===== config.mk =====
export PLATFORM = asap7
export DESIGN_NAME = parallel_to_serial_buf
export DESIGN_NICKNAME = d
export VERILOG_FILES = /design/src/rtl/parallel_to_serial_buf_pkg.sv /design/src/rtl/parallel_to_serial_buf_hold_buf.sv /design/src/rtl/parallel_to_serial_buf.sv
export SDC_FILE = /design/constraint.sdc
export NUM_CORES = 1
export LEC_CHECK = 0
export BUFFER_PORTS_ARGS = -buffer_cell BUFx2_ASAP7_75t_R
export CAP_MARGIN = 20
export CORE_ASPECT_RATIO = 0.9
export CORE_MARGIN = 1
export CORE_UTILIZATION = 46
export CORNER = BC
export DETAILED_ROUTE_END_ITERATION = 12
export PLACE_DENSITY = 0.74
export RECOVER_POWER = 50
export SYNTH_ARGS = -nofsm -noshare
export SYNTH_HDL_FRONTEND = slang
export SYNTH_HIERARCHICAL = 1
export SYNTH_MINIMUM_KEEP_SIZE = 0
export SYNTH_SLANG_ARGS = --single-unit

===== constraint.sdc =====
# times in ps, capacitances in fF
create_clock -name clk -period 230 [get_ports clk]
set_input_delay 11.5 -clock clk [delete_from_list [all_inputs] [get_ports clk]]
set_output_delay 11.5 -clock clk [all_outputs]
set_load 1 [all_outputs]

===== src/rtl/parallel_to_serial_buf_pkg.sv =====
// Shared types and helpers for the parallel-to-serial buffer.
package p2s_pkg;

  typedef enum logic {
    P2S_IDLE  = 1'b0,
    P2S_SHIFT = 1'b1
  } p2s_state_e;

  function automatic int cnt_w(input int width);
    return (width <= 1) ? 1 : $clog2(width);
  endfunction

endpackage


===== src/rtl/parallel_to_serial_buf_hold_buf.sv =====
// One-entry skid buffer in front of the shifter; owns in_ready.
module p2s_hold_buf #(
  parameter int WIDTH = 8
) (
  input  logic             clk,
  input  logic             rst,
  input  logic             in_valid,
  output logic             in_ready,
  input  logic [WIDTH-1:0] p_data,
  input  logic             load_req,
  output logic             load_valid,
  output logic [WIDTH-1:0] load_data,
  output logic             hold_full
);

  logic [WIDTH-1:0] hold_reg_q, hold_reg_d;
  logic             hold_full_q, hold_full_d;
  logic             accept;

  assign in_ready  = !hold_full_q;
  assign hold_full = hold_full_q;
  assign accept    = in_valid & in_ready;

  // A held word always wins the reload slot; a fresh word only bypasses the hold when it is empty.
  always_comb begin
    hold_reg_d  = hold_reg_q;
    hold_full_d = hold_full_q;
    load_valid  = 1'b0;
    load_data   = p_data;
    if (load_req && hold_full_q) begin
      load_valid  = 1'b1;
      load_data   = hold_reg_q;
      hold_full_d = 1'b0;
    end else if (load_req && accept) begin
      load_valid = 1'b1;
    end else if (accept) begin
      hold_reg_d  = p_data;
      hold_full_d = 1'b1;
    end
  end

  always_ff @(posedge clk or negedge rst) begin
    if (!rst) begin
      hold_reg_q  <= '0;
      hold_full_q <= 1'b0;
    end else begin
      hold_reg_q  <= hold_reg_d;
      hold_full_q <= hold_full_d;
    end
  end

endmodule


===== src/rtl/parallel_to_serial_buf.sv =====
// Word-to-bit-stream serialiser with valid/ready on both sides and frame markers.
// Handshake: a transfer happens on a rising edge where valid & ready are both high; valid never waits on ready.
module parallel_to_serial_buf
  import p2s_pkg::*;
#(
  parameter int WIDTH     = 8,
  parameter bit MSB_FIRST = 1'b1
) (
  input  logic             clk,
  input  logic             rst,
  input  logic             in_valid,
  output logic             in_ready,
  input  logic [WIDTH-1:0] p_data,
  output logic             s_data,
  output logic             s_valid,
  input  logic             s_ready,
  output logic             frame_start,
  output logic             frame_end,
  output logic             empty,
  output p2s_state_e       dbg_state
);

  localparam int CW = cnt_w(WIDTH);
  localparam logic [CW-1:0] LAST_CNT = CW'(WIDTH - 1);

  p2s_state_e       state_q, state_d;
  logic [WIDTH-1:0] shift_q, shift_d;
  logic [CW-1:0]    bit_cnt_q, bit_cnt_d;
  logic             transfer, last_bit, load_req, load_valid, hold_full;
  logic [WIDTH-1:0] load_data;

  assign s_valid     = (state_q == P2S_SHIFT);
  assign transfer    = s_valid & s_ready;
  assign last_bit    = (bit_cnt_q == LAST_CNT);
  assign load_req    = (state_q == P2S_IDLE) | (transfer & last_bit);
  assign s_data      = MSB_FIRST ? shift_q[WIDTH-1] : shift_q[0];
  assign frame_start = (bit_cnt_q == '0) & s_valid;
  assign frame_end   = last_bit & s_valid;
  assign empty       = (state_q == P2S_IDLE) & !hold_full;
  assign dbg_state   = state_q;

  p2s_hold_buf #(.WIDTH(WIDTH)) u_hold (
    .clk        (clk),
    .rst        (rst),
    .in_valid   (in_valid),
    .in_ready   (in_ready),
    .p_data     (p_data),
    .load_req   (load_req),
    .load_valid (load_valid),
    .load_data  (load_data),
    .hold_full  (hold_full)
  );

  // Clearing the shifter on the way to IDLE keeps s_data at 0 while idle.
  always_comb begin
    state_d   = state_q;
    shift_d   = shift_q;
    bit_cnt_d = bit_cnt_q;
    if (load_valid) begin
      state_d   = P2S_SHIFT;
      shift_d   = load_data;
      bit_cnt_d = '0;
    end else if (transfer) begin
      if (last_bit) begin
        state_d   = P2S_IDLE;
        shift_d   = '0;
        bit_cnt_d = '0;
      end else begin
        shift_d   = MSB_FIRST ? (shift_q << 1) : (shift_q >> 1);
        bit_cnt_d = bit_cnt_q + CW'(1);
      end
    end
  end

  always_ff @(posedge clk or negedge rst) begin
    if (!rst) begin
      state_q   <= P2S_IDLE;
      shift_q   <= '0;
      bit_cnt_q <= '0;
    end else begin
      state_q   <= state_d;
      shift_q   <= shift_d;
      bit_cnt_q <= bit_cnt_d;
    end
  end

endmodule


==> results of run 1 <==
[cells by family (layout without fill, tap and decap cells)]
kind of cell / after synthesis / in the layout / synth area share, %
buffers and inverters: 26 / 51 / 10.6
AO/OA/AOI/OAI: 31 / 31 / 20.4
other: 2 / 21 / 0.480
AND/OR/NAND/NOR: 46 / 46 / 24.9
flip-flops: 21 / 21 / 43.7
[flip-flops by register name, summed over array words and instances, names as in the netlist]
signal,cells
bit_cnt_q,3
dbg_state,1
shift_q,8
u_hold/hold_reg_q,8
u_hold/hold_full,1
[power by group]
group / internal [W] / switching (W)
combinational: 0.000161 / 0.000163
clock: 0.0000233 / 0.0000404
sequential: 0.000210 / 0.0000345
[worst min-delay path by stage]
stage | to | slack (ps)
detailed placement | shift_q[7] | 22
global placement | shift_q[6] | 22
floorplan | bit_cnt_q[0] | -5
global route | u_hold/hold_full | 2
CTS | u_hold/hold_reg_q[1] | 0.03
finish | u_hold/hold_full | 3
[cell usage in the layout (no fill, tap or decap)]
cell,instances
DFFASRHQNx1,21
OR3x1,1
AO21x2,15
OAI21x1,1
AO221x2,7
INVx1,14
AO21x1,3
AND5x1,1
AND4x1,7
OR3x2,2
NAND2x1,3
TIEHIx1,21
NOR2x1,11
OA21x2,2
AO31x2,1
INVx5,1
AND4x2,9
AND2x2,1
AND3x1,9
BUFx3,3
AOI21x1,1
AO22x1,1
NOR3x1,1
BUFx2,33
OR4x1,1
[metrics by stage]
step                      cell area, µm²  worst slack (ps)  std cells  hold WS [ps]  total power [W]
after CTS                           21.7              25.4        211        0.0261         0.000635
after global routing                21.7              17.5        212          1.91         0.000653
after floorplan                     19.1              9.53        145         -5.40         0.000548
final                               21.7              25.5        212          2.95         0.000632
after global placement              20.7              33.2        198          22.1         0.000565
after detailed placement            20.7              27.6        198          22.1         0.000569
[final cells by class]
| type | count | share of cell area (%) |
|---|---|---|
| Timing Repair Buffer | 32 | 10.9 |
| Sequential cell | 21 | 36.6 |
| Tap cell | 42 | 5.63 |
| Inverter | 15 | 3.29 |
| Tie cell | 21 | 4.23 |
| Multi-Input combinational cell | 77 | 38.0 |
| Clock buffer | 4 | 1.34 |
[per-layer routing]
metal | global-route usage, % | up-vias | part of all wire, %
M3 | 12.2 | 75 | 47
M1 | - | 513 | -
M4 | 1.76 | 19 | 6.9
M2 | 13.6 | 709 | 41
M5 | 2.40 | 0 | 5.3
M7 | 0 | - | 0
M6 | 0 | 0 | 0
[worst max-delay path: cells and delay by family (launching register included)]
family          cells  cell delay, ps
buf+inv             1              22
simple gates        2              48
compound gates      3              64
flops               1              58
==> impl_metrics.py, run 1 <==
metrics = {
    "yosys": {
        "avgSynthCellArea_um2": 0.145,
        "synth_cell_types": 29,
        "synth_top_cell_by_area": "DFFASRHQNx1",
        "syn_inst": 126,
        "ys_warn_count": 33,
        "ys_seq_area_share_pct": 43.7,
        "synth_common_cells": "21 x DFFASRHQNx1, 15 x AO21x2, 13 x INVx1",
        "synthTopCellsByArea": "DFFASRHQNx1 44%, AO21x2 8.4%, AO221x2 6.2%",
        "ys_ff_latch": 21,
        "yosysMostFrequentCell": "DFFASRHQNx1",
        "async_reset_ff_share_pct": 100,
        "synth_top_area_share_pct": 43.7,
        "syn_area_um2": 18.2,
        "synthFlopType": "DFFASRHQNx1",
    },
    "floorplanning": {
        "rows": 21,
        "initial_core_util_pct": 48.8,
        "io_pins": 19,
        "die_area_um2": 68.8,
        "coreArea_um2": 37.4,
        "die_x_um": 8.63,
        "die_y_um": 7.97,
    },
    "clocking": {
        "cts_sinks": 21,
        "cts_buffers": 3,
        "cts_max_path_buffers": 2,
        "clockRootBuffer": "BUFx2",
        "post_cts_resized": 0,
        "hold_buffers": 9,
        "htree_num_levels": 1,
        "clk_latency_ps": 34,
        "cts_tree": "done",
        "clkTransAtPathRegs_ps": 25,
        "postCtsSetupRepairBufs": 0,
    },
    "drt": {
        "wl_per_cell_um": 1.50,
        "dr.pass1.iters": 4,
        "routed_wl_um": 319,
        "dr_wl_m3_um": 149,
        "m2_length_um": 130,
        "ant_nets": 0,
        "wl_m4_um": 22,
        "drc": 0,
        "drt_iter0_drc": 46,
        "vias_per_cell": 6.21,
        "num_vias": 1316,
    },
    "setup_path": {
        "reg2reg_from": "bit_cnt_q[2]",
        "crit_path_frequent_cell": "AO21x1",
        "cp-start-kind": "flip-flop",
        "worstSetupEndpoint": "bit_cnt_q[2]",
        "path_cells": "NOR3x1 > AO21x1 > OA21x2 > INVx1 > AND5x1 > AO21x1",
        "worstPathArrival_ps": 229,
        "crit_slowest_cell": "DFFASRHQNx1",
        "crit_path_end_kind": "flip-flop",
        "rr_endpoint": "bit_cnt_q[2]",
        "startpoint": "bit_cnt_q[2]",
        "slowest_delay_ps": 58,
        "cp_max_fo": 19,
        "critPathKind": "flip-flop to flip-flop",
        "r2r_cells": 6,
        "required_ps": 254,
        "reg2reg_slack_ps": 26,
    },
    "job": {
        "max_cap_viol_count": 0,
    },
    "hold_path": {
        "hp-start": "in_valid",
        "hold_class": "input port to flip-flop",
        "min_path_cells": 2,
    },
    "pwr": {
        "power_density_nw_per_um2": 29100,
        "peakVddDrop_uv": 7170,
        "p_leak_nw": 9.77,
    },
    "finish": {
        "diodes": 0,
        "final_util_pct": 58.2,
        "area_growth_syn_to_layout_pct": 19.3,
        "regArea_um2": 7.96,
        "drive_gt1_share_pct": 43.5,
        "nets": 183,
        "fillers": 190,
        "multiInputGateArea_um2": 8.25,
    },
    "status": {
        "status": "complete, no violations",
    },
    "placed_design": {
        "port_buffers": 18,
        "dp_hpwl_um": 247,
        "gp_congestion": 0.575,
    },
    "global_routing": {
        "track_usage_pct": 6.12,
        "grt_pass1_wl_um": 528,
        "overflow": 0,
        "first_global_vias": 1194,
        "grt_max_degree": 22,
    },
    "sta": {
        "worst_pin_slew_ps": 79.8,
        "fin_crit_ps": 204,
        "timing.slew.headroom_pct": 75.1,
        "finalSetupViolCount": 0,
        "rsz0062_at_grt": "no",
        "fin_setup_tns_ps": 0,
        "slew_violations": 0,
        "period_share_pct": 88.9,
        "finalClockSkew_ps": 2.64,
        "fmax_mhz": 4890,
        "hold_viol": 0,
    },
}
Power figures use the tool's default switching activity.
==> run 2, diff against run 1 <==
--- a/config.mk
+++ b/config.mk
@@ -11,6 +11,7 @@
 export CORE_MARGIN = 1
 export CORE_UTILIZATION = 46
 export CORNER = BC
+export CTS_BUF_LIST = BUFx16f_ASAP7_75t_R
 export DETAILED_ROUTE_END_ITERATION = 12
 export PLACE_DENSITY = 0.74
 export RECOVER_POWER = 50
==> run 2 against run 1 <==
Compared with the run above:
- via count fell by 0.15%
- global-route usage is 0.096 points lower
- clock power grew to 2.7 times the previous value
- critical path depth unchanged
- sequential power hardly changed
- cell count is 4.2% lower
- non-clock buffer count down 9
- die area unchanged
- sequential cell count is the same
- total power increased by 17%
- first-iteration DRC count is 35% lower
- routed wire length grew 0.94%
- largest cell class unchanged
- largest power group unchanged
==> impl_metrics.py, run 2 (synthesis gave the netlist of run 1 again) <==
metrics = {
    "status": {
        "status": "complete, no violations",
    },
    "sta": {
        "rsz0062_at_grt": "no",
        "slew_violations": 0,
        "finalClockSkew_ps": 1.41,
        "hold_viol": 0,
        "fin_setup_tns_ps": 0,
        "fmax_mhz": 4910,
        "fin_crit_ps": 204,
        "finalSetupViolCount": 0,
        "period_share_pct": 88.6,
        "timing.slew.headroom_pct": 74.7,
        "worst_pin_slew_ps": 81.1,
        "setup_ws_ps": 26.1,
    },
    "pwr": {
        "p_int_w": 0.000491,
        "pwr-share-clk_pct": 23.2,
        "p_leak_nw": 10.2,
        "p_seq_share_pct": 33.4,
        "power_density_nw_per_um2": 33900,
        "peakVddDrop_uv": 7950,
        "comb_power_share_pct": 43.4,
        "switchingPower_w": 0.000248,
        "sw_frac_of_total_pct": 33.6,
    },
    "placed_design": {
        "port_buffers": 18,
        "gp_congestion": 0.575,
        "dp_worst_setup_slack_ps": 27.6,
        "dp_hpwl_um": 247,
    },
    "floorplanning": {
        "coreArea_um2": 37.4,
        "initial_core_util_pct": 48.8,
        "die_y_um": 7.97,
        "io_pins": 19,
        "die_area_um2": 68.8,
        "rows": 21,
        "die_x_um": 8.63,
    },
    "setup_path": {
        "reg2reg_slack_ps": 26,
        "slowest_delay_ps": 54,
        "crit_slowest_cell": "DFFASRHQNx1",
        "crit_path_end_kind": "flip-flop",
        "critPathKind": "flip-flop to flip-flop",
        "cp-start-kind": "flip-flop",
        "cp_max_fo": 19,
        "critical_path.top_delay_family": "compound AO/OA/AOI/OAI gates",
        "crit_path_frequent_cell": "AO21x1",
        "worstPathArrival_ps": 219,
        "required_ps": 245,
        "critPathBufInv": 1,
        "path_cells": "NOR3x1 > AO21x1 > OA21x2 > INVx1 > AND5x1 > AO21x1",
    },
    "drt": {
        "wl_per_cell_um": 1.59,
        "num_vias": 1314,
        "routed_wl_um": 322,
        "drc": 0,
        "vias_per_cell": 6.47,
        "dr.pass1.iters": 4,
        "drt_iter0_drc": 30,
        "ant_nets": 0,
    },
    "clocking": {
        "clockRootBuffer": "BUFx16f",
        "clk_latency_ps": 28,
        "postCtsSetupRepairBufs": 0,
        "cts_buffers": 3,
        "clkTransAtPathRegs_ps": 8,
        "cts_max_path_buffers": 2,
        "cts_sinks": 21,
        "hold_buffers": 1,
        "cts_tree": "done",
        "htree_num_levels": 1,
        "post_cts_resized": 0,
    },
    "global_routing": {
        "grt_max_degree": 22,
        "first_global_vias": 1185,
        "grt_pass1_wl_um": 521,
        "track_usage_pct": 6.03,
        "overflow": 0,
    },
    "finish": {
        "diodes": 0,
        "final_cell_mix": "21 x DFFASRHQNx1, 21 x TIEHIx1, 20 x BUFx2, 15 x INVx1, 15 x AO21x2",
        "nets": 174,
        "area_growth_syn_to_layout_pct": 19.6,
        "top_regs": "shift_q (8), u_hold/hold_reg_q (8), bit_cnt_q (3)",
        "drive_gt1_share_pct": 39.8,
    },
    "job": {
        "max_cap_viol_count": 0,
    },
    "hold_path": {
        "hold_class": "input port to async pin",
    },
}
run 2: changes by cell type in the layout (fill, tap and decap cells not counted):
cell / change
BUFx16f: +3
BUFx2: -13
INVx1: +1
run 2: worst reg2reg max path: stages (launching register included):
cell and delay [ps]:
DFFASRHQNx1 54, NOR3x1 17, AO21x1 20, OA21x2 33, INVx1 23, AND5x1 32, AO21x1 13
run 2: area by class of cell:
cell class                 count  area [µm²]
timing repair buffer          23        1.72
tie                           21       0.919
clock buffer                   3       0.962
multi-input combinational     77        8.25
sequential                    21        7.96
clock inverter                 1      0.0437
inverter                      15       0.714
tap                           42        1.22
fill                         195        15.6
run 2: worst paths after layout:
check,startpoint,to,cells past startpoint
hold / removal,rst,shift_q[7],2
hold reg to reg,u_hold/hold_reg_q[2],u_hold/hold_reg_q[2],2
max in group asynchronous,rst,bit_cnt_q[1],2
min in group clk,p_data[6],u_hold/hold_reg_q[6],3
setup / recovery,bit_cnt_q[2],bit_cnt_q[2],6
setup reg to reg,bit_cnt_q[2],bit_cnt_q[2],6
run 2: power groups by stage:
stage	combinational [W]	clock, W	sequential [W]
after floorplan	0.000307	0	0.000241
after global placement	0.000316	0	0.000248
after detailed placement	0.000320	0	0.000250
after CTS	0.000321	0.000174	0.000248
after global routing	0.000335	0.000175	0.000250
final	0.000321	0.000171	0.000246
run 2: through the flow:
| stage | cell area, µm² | power (W) | cells | util [%] | hold WS [ps] |
|---|---|---|---|---|---|
| global placement | 20.7 | 0.000565 | 198 | 55.5 | 22.1 |
| finish | 21.8 | 0.000738 | 203 | 58.4 | 3.79 |
| detailed placement | 20.7 | 0.000569 | 198 | 55.5 | 22.1 |
| floorplan | 19.1 | 0.000548 | 145 | - | -5.40 |
| global route | 21.8 | 0.000760 | 203 | 58.4 | 4.35 |
| CTS | 21.8 | 0.000743 | 203 | 58.4 | 4.23 |
run 2: layer usage:
layer	global-route usage [%]	vias to the layer above	wire, µm
M1	-	495	-
M2	13.4	723	129
M3	12.1	77	156
M4	1.82	19	24
M5	2.20	0	12
M6	0	0	0
M7	0	-	0
==> run 3, diff against run 2 <==
--- a/config.mk
+++ b/config.mk
@@ -12,9 +12,11 @@
 export CORE_UTILIZATION = 46
 export CORNER = BC
 export CTS_BUF_LIST = BUFx16f_ASAP7_75t_R
+export CTS_CLUSTER_SIZE = 14
 export DETAILED_ROUTE_END_ITERATION = 12
 export PLACE_DENSITY = 0.74
 export RECOVER_POWER = 50
+export SETUP_SLACK_MARGIN = 30.0
 export SYNTH_ARGS = -nofsm -noshare
 export SYNTH_HDL_FRONTEND = slang
 export SYNTH_HIERARCHICAL = 1
==> run 3 against run 2 <==
Compared with the run above:
- first-iteration DRC count decreased by 10%
- setup slack gained 8.4 ps
- sequential power about the same
- critical path depth unchanged
- routed wire length is 9.0% higher
- register-to-register slack improved by 8 ps
- core utilization rose by 1.5 points
- clock power about the same
- clock-buffer cell count did not move
- total power rose by 3.6%
- non-clock buffer count increased by 4
- cell area grew 2.6%
==> impl_metrics.py, run 3 (synthesis gave the netlist of run 1 again) <==
metrics = {
    "setup_path": {
        "cp_max_fo": 12,
        "crit_path_end_kind": "flip-flop",
        "crit_slowest_cell": "DFFASRHQNx1",
        "critPathBufInv": 1,
        "cp-start-kind": "flip-flop",
        "slowest_delay_ps": 53,
        "required_ps": 244,
        "reg2reg_from": "bit_cnt_q[2]",
        "r2r_cells": 6,
        "reg2reg_slack_ps": 34,
        "critPathKind": "flip-flop to flip-flop",
        "worstPathArrival_ps": 210,
        "crit_path_frequent_cell": "AO21x2",
        "rr_endpoint": "shift_q[6]",
        "worst-path-stages": 6,
        "critical_path.top_delay_family": "compound AO/OA/AOI/OAI gates",
        "path_cells": "NOR3x1 > AO21x2 > BUFx3 > NAND2x2 > AO21x2 > AO221x2",
    },
    "sta": {
        "fin_crit_ps": 196,
        "fin_setup_tns_ps": 0,
        "period_share_pct": 85.0,
        "fmax_mhz": 5120,
        "timing.slew.headroom_pct": 75.3,
        "hold_viol": 0,
        "worst_pin_slew_ps": 79.1,
        "rsz0062_at_grt": "no",
        "finalClockSkew_ps": 1.60,
        "slew_violations": 0,
        "finalSetupViolCount": 0,
    },
    "drt": {
        "routed_wl_um": 351,
        "wl_per_cell_um": 1.69,
        "dr.pass1.iters": 2,
        "vias_per_cell": 6.48,
        "ant_nets": 0,
        "drc": 0,
        "drt_iter0_drc": 27,
        "num_vias": 1347,
    },
    "floorplanning": {
        "rows": 21,
        "die_y_um": 7.97,
        "initial_core_util_pct": 48.8,
        "die_x_um": 8.63,
        "die_area_um2": 68.8,
        "io_pins": 19,
        "coreArea_um2": 37.4,
    },
    "pwr": {
        "peakVddDrop_uv": 8640,
        "power_density_nw_per_um2": 34200,
        "p_leak_nw": 10.8,
    },
    "placed_design": {
        "placed_cells": 198,
        "gp_congestion": 0.542,
        "port_buffers": 18,
        "dp_hpwl_um": 243,
    },
    "finish": {
        "top_regs": "shift_q (8), u_hold/hold_reg_q (8), bit_cnt_q (3)",
        "area_growth_syn_to_layout_pct": 22.7,
        "fillers": 191,
        "nets": 179,
        "final_cells": 208,
        "drive_gt1_share_pct": 44.0,
        "diodes": 0,
        "final_cell_mix": "21 x DFFASRHQNx1, 21 x TIEHIx1, 20 x BUFx2, 16 x AO21x2, 13 x INVx1",
    },
    "clocking": {
        "cts_buffers": 3,
        "cts_tree": "done",
        "clk_latency_ps": 29,
        "cts_sinks": 21,
        "cts_max_path_buffers": 2,
        "clockRootBuffer": "BUFx16f",
        "clkTransAtPathRegs_ps": 8,
        "htree_num_levels": 1,
    },
    "global_routing": {
        "first_global_vias": 1227,
        "track_usage_pct": 6.14,
        "grt_max_degree": 22,
        "grt_pass1_wl_um": 548,
        "overflow": 0,
    },
    "hold_path": {
        "hold_class": "input port to async pin",
    },
    "job": {
        "max_cap_viol_count": 0,
    },
    "status": {
        "status": "complete, no violations",
    },
}
-- run 3: cell types whose count changed in the layout (fill, tap and decap cells not counted), sizes merged --
| cell | delta |
|---|---|
| BUF | +4 |
| OA21 | +1 |
-- run 3: metal layers --
metal / GRT usage [%] / wire length [µm] / vias up
M7: 0 / 0 / -
M1: - / - / 507
M4: 1.82 / 25 / 16
M5: 1.73 / 11 / 0
M3: 12.5 / 176 / 80
M6: 0 / 0 / 0
M2: 13.9 / 138 / 744
-- run 3: where the power goes --
group          internal (W)  total, W  switching, W  leakage, nW
Combinational      0.000172  0.000345      0.000173         7.44
Clock              0.000120  0.000174     0.0000538        0.995
Sequential         0.000212  0.000246     0.0000341         2.38
-- run 3: per-stage QoR --
step / util (%) / hold slack [ps] / setup slack [ps] / instance area [µm²] / power [W]
floorplan: - / -5.40 / 29.5 / 19.2 / 0.000556
global placement: 55.7 / 21.9 / 35.2 / 20.8 / 0.000567
detailed placement: 55.7 / 21.7 / 33.6 / 20.8 / 0.000572
CTS: 58.5 / 3.38 / 32.3 / 21.9 / 0.000745
global route: 59.9 / 3.93 / 30.0 / 22.4 / 0.000784
finish: 59.9 / 3.31 / 34.5 / 22.4 / 0.000765
-- run 3: worst max-delay path by stage --
stage | slack [ps] | from | to
2_1_floorplan | 29 | bit_cnt_q[1] | bit_cnt_q[2]
3_3_place_gp | 35 | bit_cnt_q[2] | shift_q[6]
3_5_place_dp | 34 | bit_cnt_q[2] | shift_q[6]
4_1_cts | 32 | bit_cnt_q[2] | shift_q[6]
5_1_grt | 30 | bit_cnt_q[2] | shift_q[5]
6_report | 34 | bit_cnt_q[2] | shift_q[6]
-- run 3: layout make-up --
type / instances / area [µm²] / area share (%)
tie cells: 21 / 0.919 / 4.11
repair buffers: 27 / 2.07 / 9.26
clock inverters: 1 / 0.0437 / 0.196
multi-input cells: 78 / 8.43 / 37.7
well taps: 42 / 1.22 / 5.48
flip-flops and latches: 21 / 7.96 / 35.6
inverters: 15 / 0.758 / 3.39
clock buffers: 3 / 0.962 / 4.30
-- run 3: what timing repair did --
action / 4_1_cts / 5_1_grt
setup buffers: 0 / 4
gates resized for setup: 0 / 2
hold buffers: 1 / 0
setup endpoints to repair: 0 / 16
hold endpoints to repair: 21 / 0
